## src/rtl/cic_frame_sched_pkg.sv

```systemverilog
// Shared types and helpers for the CIC channel scheduler (package cic_package).
package cic_package;

  typedef enum logic {
    SCHED_IDLE = 1'b0,
    SCHED_SEND = 1'b1
  } sched_state_t;

  localparam int MASK_W = 32;
  localparam logic [5:0] NO_BIT = 6'd32;

  // Lowest set bit of mask at position >= from; NO_BIT when there is none.
  function automatic logic [5:0] next_set_bit(input logic [MASK_W-1:0] mask, input int from);
    logic [5:0] r;
    r = NO_BIT;
    for (int i = MASK_W - 1; i >= 0; i--) begin
      if (mask[i] && (i >= from)) r = 6'(i);
    end
    return r;
  endfunction

endpackage

```

## src/rtl/cic_frame_sched_hold.sv

```systemverilog
// Per-channel holding register with pend flag, capture and drop detection.
module cic_frame_hold #(
  parameter int DW = 22
) (
  input  logic                 clk,
  input  logic                 reset,
  input  logic                 dv,
  input  logic                 en,
  input  logic                 accept,
  input  logic signed [DW-1:0] din,
  output logic signed [DW-1:0] hold,
  output logic                 pend,
  output logic                 drop
);

  logic capture;

  // A word leaving this cycle frees the slot for a word arriving this cycle.
  assign capture = dv && en && (!pend || accept);
  assign drop    = dv && en && pend && !accept;

  always_ff @(posedge clk) begin
    if (reset) begin
      pend <= 1'b0;
    end else if (capture) begin
      pend <= 1'b1;
    end else if (accept) begin
      pend <= 1'b0;
    end
  end

  always_ff @(posedge clk) begin
    if (capture) hold <= din;
  end

endmodule

```

## src/rtl/cic_frame_sched.sv

```systemverilog
// Collects one sample per enabled CIC channel and streams them as an ordered frame.
// Optional CIC_FRAME_SCHED_OVF_CNT_EN adds a saturating overflow counter output ovf_cnt.
module cic_frame_sched
  import cic_package::*;
#(
  parameter  int NCH = 8,
  parameter  int DW  = 22,
  localparam int CW  = $clog2(NCH)
) (
  input  logic                  clk,
  input  logic                  reset,
  input  logic [NCH*DW-1:0]     ch_data,
  input  logic [NCH-1:0]        ch_dv,
  input  logic [NCH-1:0]        ch_en,
  output logic signed [DW-1:0]  m_data,
  output logic [CW-1:0]         m_ch,
  output logic                  m_first,
  output logic                  m_last,
  output logic                  m_valid,
  input  logic                  m_ready,
  output logic                  frame_ovf,
  output logic                  busy
`ifdef CIC_FRAME_SCHED_OVF_CNT_EN
  ,
  output logic [15:0]           ovf_cnt
`endif
);

  sched_state_t          state, state_nxt;
  logic [NCH-1:0]        en_q, en_eff, accept, pend, drop;
  logic signed [DW-1:0]  hold_arr [NCH];
  logic [CW-1:0]         idx;
  logic [MASK_W-1:0]     en_q32, ch_en32;
  logic [5:0]            first_bit, nxt_bit, start_bit;
  logic                  frame_rdy, send, beat_acc, ovf_q;

  always_comb begin
    en_q32            = '0;
    en_q32[NCH-1:0]   = en_q;
    ch_en32           = '0;
    ch_en32[NCH-1:0]  = ch_en;
  end

  assign first_bit = next_set_bit(en_q32, 0);
  assign nxt_bit   = next_set_bit(en_q32, int'(idx) + 1);
  assign start_bit = next_set_bit(ch_en32, 0);

  assign send      = (state == SCHED_SEND);
  assign frame_rdy = (|ch_en) && ((pend & ch_en) == ch_en);
  assign beat_acc  = send && m_ready;
  // Mid-frame captures follow the frame's latched mask, not the live one.
  assign en_eff    = send ? en_q : ch_en;

  for (genvar c = 0; c < NCH; c++) begin : g_ch
    assign accept[c] = beat_acc && (idx == CW'(c));

    cic_frame_hold #(.DW(DW)) u_hold (
      .clk    (clk),
      .reset  (reset),
      .dv     (ch_dv[c]),
      .en     (en_eff[c]),
      .accept (accept[c]),
      .din    (ch_data[c*DW +: DW]),
      .hold   (hold_arr[c]),
      .pend   (pend[c]),
      .drop   (drop[c])
    );
  end

  always_ff @(posedge clk) begin
    if (reset) state <= SCHED_IDLE;
    else       state <= state_nxt;
  end

  always_comb begin
    state_nxt = state;
    case (state)
      SCHED_IDLE: if (frame_rdy) state_nxt = SCHED_SEND;
      SCHED_SEND: if (beat_acc && (nxt_bit == NO_BIT)) state_nxt = SCHED_IDLE;
      default:    state_nxt = SCHED_IDLE;
    endcase
  end

  always_ff @(posedge clk) begin
    if (reset) begin
      en_q  <= '0;
      idx   <= '0;
      ovf_q <= 1'b0;
    end else begin
      ovf_q <= |drop;
      if ((state == SCHED_IDLE) && frame_rdy) begin
        en_q <= ch_en;
        idx  <= start_bit[CW-1:0];
      end else if (beat_acc && (nxt_bit != NO_BIT)) begin
        idx <= nxt_bit[CW-1:0];
      end
    end
  end

  // Outputs derive from registered state only, so they hold steady under backpressure.
  always_comb begin
    m_valid = send;
    busy    = send;
    m_ch    = '0;
    m_data  = '0;
    m_first = 1'b0;
    m_last  = 1'b0;
    if (send) begin
      m_ch    = idx;
      m_data  = hold_arr[idx];
      m_first = (6'(idx) == first_bit);
      m_last  = (nxt_bit == NO_BIT);
    end
  end

  assign frame_ovf = ovf_q;

`ifdef CIC_FRAME_SCHED_OVF_CNT_EN
  logic [15:0] ovf_cnt_q;

  always_ff @(posedge clk) begin
    if (reset)                               ovf_cnt_q <= '0;
    else if (ovf_q && (ovf_cnt_q != 16'hFFFF)) ovf_cnt_q <= ovf_cnt_q + 16'd1;
  end

  assign ovf_cnt = ovf_cnt_q;
`endif

endmodule

```

## config.mk

```make
export PLATFORM = ihp-sg13g2
export DESIGN_NAME = cic_frame_sched
export DESIGN_NICKNAME = d
export VERILOG_FILES = /design/src/rtl/cic_frame_sched_pkg.sv /design/src/rtl/cic_frame_sched_hold.sv /design/src/rtl/cic_frame_sched.sv
export SDC_FILE = /design/constraint.sdc
export NUM_CORES = 1
export LEC_CHECK = 0
export BUFFER_PORTS_ARGS = -buffer_cell sg13g2_buf_2
export CORE_MARGIN = 30
export CORE_UTILIZATION = 45
export CTS_BUF_LIST = sg13g2_buf_4 sg13g2_buf_8
export CTS_CLUSTER_DIAMETER = 60
export DETAILED_ROUTE_END_ITERATION = 7
export GPL_ROUTABILITY_DRIVEN = 0
export GPL_TIMING_DRIVEN = 0
export PLACE_DENSITY = 0.74
export SLEW_MARGIN = 20
export SYNTH_ARGS = -nofsm -noshare
export SYNTH_HDL_FRONTEND = slang
export SYNTH_SLANG_ARGS = --single-unit
```

## constraint.sdc

```tcl
create_clock -name clk -period 3 [get_ports clk]
set_input_delay 0.3 -clock clk [delete_from_list [all_inputs] [get_ports clk]]
set_output_delay 0.3 -clock clk [all_outputs]
set_load 0.05 [all_outputs]
```

==> results.md, run 1 <==
- Cell count after synthesis: 721
- WS Path Type: flop to output port
- Clock insertion delay at the later pin of the skew report: 0.32 ns
- Max frequency: 355 MHz
- Initial antenna violation count: 0
- Total grt overflow: 0
- Multi-input logic area: 0.00704 mm^2
- Area taken by flip-flops and latches: 0.00965 mm^2
- Antenna fix cells: 0
- Total CTS buffers: 49
- First-pass GRT wire length: 61.1 mm
- Top cells by count, synth: dfrbpq_1, mux2_1, nand2_1
- Layout Skew: 0.0186 ns
- Max rail drop VDD: 3400 uV
- Synth cell types: 29
- Max H-tree Level: 5
- Fraction of layout cells with a size suffix above 1: 25.9%
- WHS: 0.176 ns
- Hold Violations, Final: 0
- Final Util: 57.9%
- Port Buffers: 220
- Core area: 0.0388 mm^2
- Worst Hold Class: primary input to flop
- Gr usage total: 8.60%
- Status: finished with violations
- Routed WL: 43.4 mm
- Setup violations, final: 0
- Post-synth top area cell: dfrbpq_1
- Clk sinks: 197
- Vias in the first global route: 7,461
- Wirelength per Cell: 35.3 um
- Post-synth top flop: dfrbpq_1
- Unrepaired setup endpoints after global routing: no
- # fillers: 2,040
- Top-count cell post-synth: dfrbpq_1
- Post-DP HPWL: 36.0 mm
- # IOs: 225
- Die Y: 258 um
- CP Capture Type: output port
- CP Data Required Time: 2.70 ns
- Worst-path clk slew: 0.03 ns
- Seq cells post-synth: 197
- TNS Setup: 0 ns
- Pin count of the biggest net entering global routing: 17
- Worst Tran Pin Value: 0.469 ns
- CTS max path bufs: 3
- Nets: 1,422
- Antenna-violating nets left: 0
- Syn Std Cell Area: 0.0176 mm^2
- Root Buffer Master: buf_8
- Min Tclk post-route: 2.82 ns
- Initial Util: 45.3%
- Pins over their fanout limit: 1
- Period utilization: 93.9%
- Worst Setup Start Kind: flop
- WP data arrival: 2.52 ns
- Failing checks: fanout limit
- Relative slew slack: 81.3%
- Power, Total: 0.00688 W
- Initial DRC Count: 340
- Die width: 258 um
- Static leakage: 1170 nW
- Via count: 6,707
- Final worst slack: 0.182 ns
- Seq/Total Area, Yosys: 54.9%
- YS warnings: 1
- Num rows: 52
- Fin. max-slew vios: 0
- Power Density: 307 mW/mm^2
- Synth top area share: 54.9%
- Tapcells: 0
- Die ar.: 0.0664 mm^2
- Vias per cell: 5.45
- MaxCap Viol Count: 0
- # hold bufs at CTS: 0
- Worst Path Max Fanout: 8
- Number of remaining DRC errors: 0
- P&R area growth vs syn: 27.8%
- Top cells by area, synth: dfrbpq_1, mux2_1, mux4_1
- Post-Place Worst Slack: 0.427 ns
- Syn_area_per_cell: 24.4 um^2
- DR pass1 iterations: 4
- CTS tree: done
## stage by stage
| step | cells | cell area, um^2 |
|---|---|---|
| after floorplan | 917 | 19000 |
| after CTS | 1230 | 22500 |
| after global placement | 1137 | 21000 |
| final | 1230 | 22500 |
| after global routing | 1230 | 22500 |
| after detailed placement | 1176 | 21300 |
## metal layers
layer / wire length, um / track usage [%] / part of all wire [%] / up-vias
Metal1: - / - / - / 3602
Metal2: 23900 / 21.6 / 55 / 3011
Metal3: 18700 / 13.6 / 43 / 94
Metal4: 828 / 0 / 1.9 / 0
Metal5: 0 / 0 / 0 / -
## path summary, 6_finish.rpt
kind / startpoint / endpoint / slack [ns] / cells after the start
max: idx[1]$_SDFFE_PP0P_ / m_data[14] / 0.18 / 10
min: ch_data[10] / g_ch[0].u_hold.hold[10]$_DFFE_PP_ / 0.18 / 2
max reg2reg: idx[0]$_SDFFE_PP0P_ / g_ch[5].u_hold.hold[21]$_DFFE_PP_ / 1.14 / 9
min reg2reg: g_ch[2].u_hold.hold[2]$_DFFE_PP_ / g_ch[2].u_hold.hold[2]$_DFFE_PP_ / 0.31 / 1
## repair_timing
action / in CTS / in global routing
gates resized for setup: 0 / 1
endpoints found under the setup margin: 0 / 1
setup buffers: 0 / 0
## sequential cells by signal, summed over array words and instances, names as in the netlist
register,cells
idx,3
g_ch.u_hold.hold,176
g_ch.u_hold.pend,8
frame_ovf,1
en_q,8
busy,1
## critical path, cell delays in order, from the launching register on
cell and delay [ns]:
dfrbpq_1 0.18, buf_8 0.07, buf_1 0.16, buf_4 0.17
buf_1 0.30, buf_2 0.22, buf_1 0.40, mux4_1 0.27
nand2_1 0.06, a21oi_1 0.17, buf_2 0.20
## kinds of logic after synthesis
family,synth area share [%]
and+or+nand+nor,6.58
AOI/OAI and AO/OA,4.04
xor gates and xnor gates,0.165
DFF,54.9
other,0.0413
buffers and inverters,5.00
muxes,29.3
## where the power goes
part	internal, W	total, W	switching [W]
Sequential	0.00407	0.00422	0.000155
Clock	0.00120	0.00194	0.000739
Combinational	0.000459	0.000717	0.000258
## area by class of cell
cell class / count / area share (%)
clock buffers: 49 / 5.15
flip-flops and latches: 197 / 43.0
multi-input cells: 450 / 31.3
clock inverters: 5 / 0.121
tie cells: 197 / 6.37
repair buffers: 259 / 10.2
plain buffers: 53 / 3.41
inverters: 20 / 0.501
## placed cells by master (no fill, tap or decap)
| cell | instances |
|---|---|
| nor3_1 | 2 |
| nand2_2 | 10 |
| and3_1 | 1 |
| buf_1 | 56 |
| or2_1 | 4 |
| and2_1 | 20 |
| nand2_1 | 55 |
| buf_8 | 69 |
| tiehi | 197 |
| inv_1 | 23 |
| dfrbpq_1 | 197 |
| nand4_1 | 1 |
| nor2_1 | 23 |
| a21oi_1 | 43 |
| xnor2_1 | 2 |
| a22oi_1 | 3 |
| a221oi_1 | 2 |
| nand3_1 | 2 |
| and2_2 | 1 |
| inv_2 | 2 |
| nand2b_1 | 5 |
| a21o_1 | 6 |
| buf_2 | 231 |
| nor4_1 | 6 |
| mux4_1 | 44 |
| o21ai_1 | 20 |
| nor2b_1 | 9 |
| mux2_1 | 191 |
| buf_4 | 5 |
Note: power is estimated with default switching activity, not from simulation.
==> run 2: changes to the inputs <==
--- a/config.mk
+++ b/config.mk
@@ -7,13 +7,13 @@
 export LEC_CHECK = 0
 export BUFFER_PORTS_ARGS = -buffer_cell sg13g2_buf_2
 export CORE_MARGIN = 30
-export CORE_UTILIZATION = 45
+export CORE_UTILIZATION = 40
 export CTS_BUF_LIST = sg13g2_buf_4 sg13g2_buf_8
 export CTS_CLUSTER_DIAMETER = 60
 export DETAILED_ROUTE_END_ITERATION = 7
 export GPL_ROUTABILITY_DRIVEN = 0
 export GPL_TIMING_DRIVEN = 0
-export PLACE_DENSITY = 0.74
+export PLACE_DENSITY = 0.67
 export SLEW_MARGIN = 20
 export SYNTH_ARGS = -nofsm -noshare
 export SYNTH_HDL_FRONTEND = slang
==> results.md, run 2 (synthesis results as in run 1) <==
- Postcts setup bufs: 0
- Antenna fix cells: 0
- Die width: 270 um
- Most frequent cells in the layout: buf_2, dfrbpq_1, tiehi, mux2_1, buf_8
- Commonest non-fill, non-tap cell in the layout: buf_2
- R2r setup slk: 1.13 ns
- Relative slew slack: 81.3%
- DRT Metal2 WL: 24.1 mm
- Hold Violations, Final: 0
- Most used cell, CP: buf_1
- Max frequency: 350 MHz
- Top reg by flops: g_ch.u_hold.hold
- Worst Hold Class: primary input to flop
- Pin count of the biggest net entering global routing: 17
- Die ar.: 0.0727 mm^2
- Static leakage: 1460 nW
- Worst Path Max Fanout: 8
- Worst R2R End: g_ch[1].u_hold.hold[14]$_DFFE_PP_
- WP depth: 10
- Pins over their fanout limit: 1
- Routed WL: 44.9 mm
- Wirelength per Cell: 36.5 um
- Switching power share of the total: 16.8%
- Worst-path clk slew: 0.03 ns
- Max FFs per register: 176
- Max rail drop VDD: 4980 uV
- Total grt overflow: 0
- Clock network power share: 28.3%
- MaxCap Viol Count: 0
- Antenna-violating nets left: 0
- Metal4 wire len: 797 um
- Failing checks: fanout limit
- Initial Util: 40.4%
- Number of remaining DRC errors: 0
- # IOs: 225
- CP Capture Type: output port
- Worst reg2reg startpoint: idx[0]$_SDFFE_PP0P_
- Unrepaired setup endpoints after global routing: no
- Cell Count Post-Placement: 1,176
- Nets: 1,422
- Status: finished with violations
- Final worst slack: 0.140 ns
- Post-CTS Resized: 0
- Port Buffers: 220
- TNS Setup: 0 ns
- Post-DP HPWL: 37.4 mm
- Worst Setup Start Kind: flop
- CP delay by family, top: buffers and inverters
- Period utilization: 95.3%
- DR pass1 iterations: 4
- WP data arrival: 2.56 ns
- Worst Tran Pin Value: 0.468 ns
- First-pass GRT wire length: 62.5 mm
- Total CTS buffers: 49
- Setup violations, final: 0
- Clock insertion delay at the later pin of the skew report: 0.31 ns
- Gr usage total: 8.05%
- Clk sinks: 197
- Crit-path cells: buf_8 -> buf_1 -> buf_4 -> buf_1 -> buf_2 -> buf_1 -> mux4_1 -> nand2_1 -> a21oi_1 -> buf_2
- Area taken by flip-flops and latches: 0.00965 mm^2
- Vias in the first global route: 7,481
- Metal3 wire length: 20.0 mm
- Initial antenna violation count: 0
- Fraction of layout cells with a size suffix above 1: 25.9%
- Biggest regs: g_ch.u_hold.hold x176, en_q x8, g_ch.u_hold.pend x8
- # fillers: 2,423
- Post-Place Worst Slack: 0.467 ns
- Worst Setup EP: m_data[12]
- Crit-path max cell delay: 0.40 ns
- Num rows: 55
- R2r worst-path depth: 9
- Vias per cell: 5.46
- Worst path buffer plus inverter count: 7
- Max H-tree Level: 5
- Cell internal pwr: 0.00573 W
- Reg power frac: 61.3%
- Comb pwr share: 10.4%
- Via count: 6,713
- # hold bufs at CTS: 0
- Root Buffer Master: buf_8
- Die Y: 270 um
- CP Data Required Time: 2.70 ns
- Finished Layout Cells: 1,230
- Setup crit start: idx[1]$_SDFFE_PP0P_
- Power Density: 307 mW/mm^2
- Initial DRC Count: 274
- Core area: 0.0435 mm^2
- Fin. max-slew vios: 0
- CTS max path bufs: 3
- Switch Pwr: 0.00116 W
- Slowest CP cell: buf_1
- P&R area growth vs syn: 27.8%
- Min Tclk post-route: 2.86 ns
- CTS tree: done
- Multi-input logic area: 0.00704 mm^2
- WS Path Type: flop to output port
- Layout Skew: 0.00675 ns
- Tapcells: 0
-- run 2: cell counts in the layout (fill, tap and decap cells not counted) --
Identical to the previous run, type by type.
-- run 2: layout make-up --
cell class                      instances  share of cell area (%)
Buffer                                 53                    3.41
Timing Repair Buffer                  259                    10.2
Clock buffer                           49                    5.15
Inverter                               20                   0.501
Multi-Input combinational cell        450                    31.3
Tie cell                              197                    6.37
Clock inverter                          5                   0.121
Sequential cell                       197                    43.0
-- run 2: power groups by stage --
stage | clock, W | combinational, W | sequential (W)
finish | 0.00195 | 0.000720 | 0.00422
global route | 0.00208 | 0.000784 | 0.00426
CTS | 0.00197 | 0.000725 | 0.00423
detailed placement | 0 | 0.000720 | 0.00426
global placement | 0 | 0.000694 | 0.00424
floorplan | 0 | 0.000521 | 0.00419
-- run 2: metal layers --
layer   vias to the layer above  share of wire, %  global-route usage [%]
Metal5                        -                 0                       0
Metal3                       82                45                    13.1
Metal2                     3033                54                    19.6
Metal1                     3598                 -                       -
Metal4                        0               1.8                   0.142
-- run 2: how the worst min path moves through the flow --
stage / start / to / slack (ns) / cells after the start
after floorplan: g_ch[2].u_hold.hold[10]$_DFFE_PP_ / g_ch[2].u_hold.hold[10]$_DFFE_PP_ / 0.30 / 1
after global placement: g_ch[0].u_hold.hold[4]$_DFFE_PP_ / g_ch[0].u_hold.hold[4]$_DFFE_PP_ / 0.31 / 1
after detailed placement: g_ch[0].u_hold.hold[1]$_DFFE_PP_ / g_ch[0].u_hold.hold[1]$_DFFE_PP_ / 0.31 / 1
after CTS: ch_data[149] / g_ch[6].u_hold.hold[17]$_DFFE_PP_ / 0.15 / 2
after global routing: ch_data[10] / g_ch[0].u_hold.hold[10]$_DFFE_PP_ / 0.14 / 2
final: ch_data[33] / g_ch[1].u_hold.hold[11]$_DFFE_PP_ / 0.18 / 2
-- run 2: per-stage QoR --
stage	total power (W)	util (%)	instance area [um^2]	hold slack, ns
CTS	0.00692	51.6	22500	0.154
global placement	0.00494	48.2	21000	0.308
floorplan	0.00471	-	19000	0.299
finish	0.00689	51.6	22500	0.184
global route	0.00712	51.6	22500	0.138
detailed placement	0.00498	48.9	21300	0.309
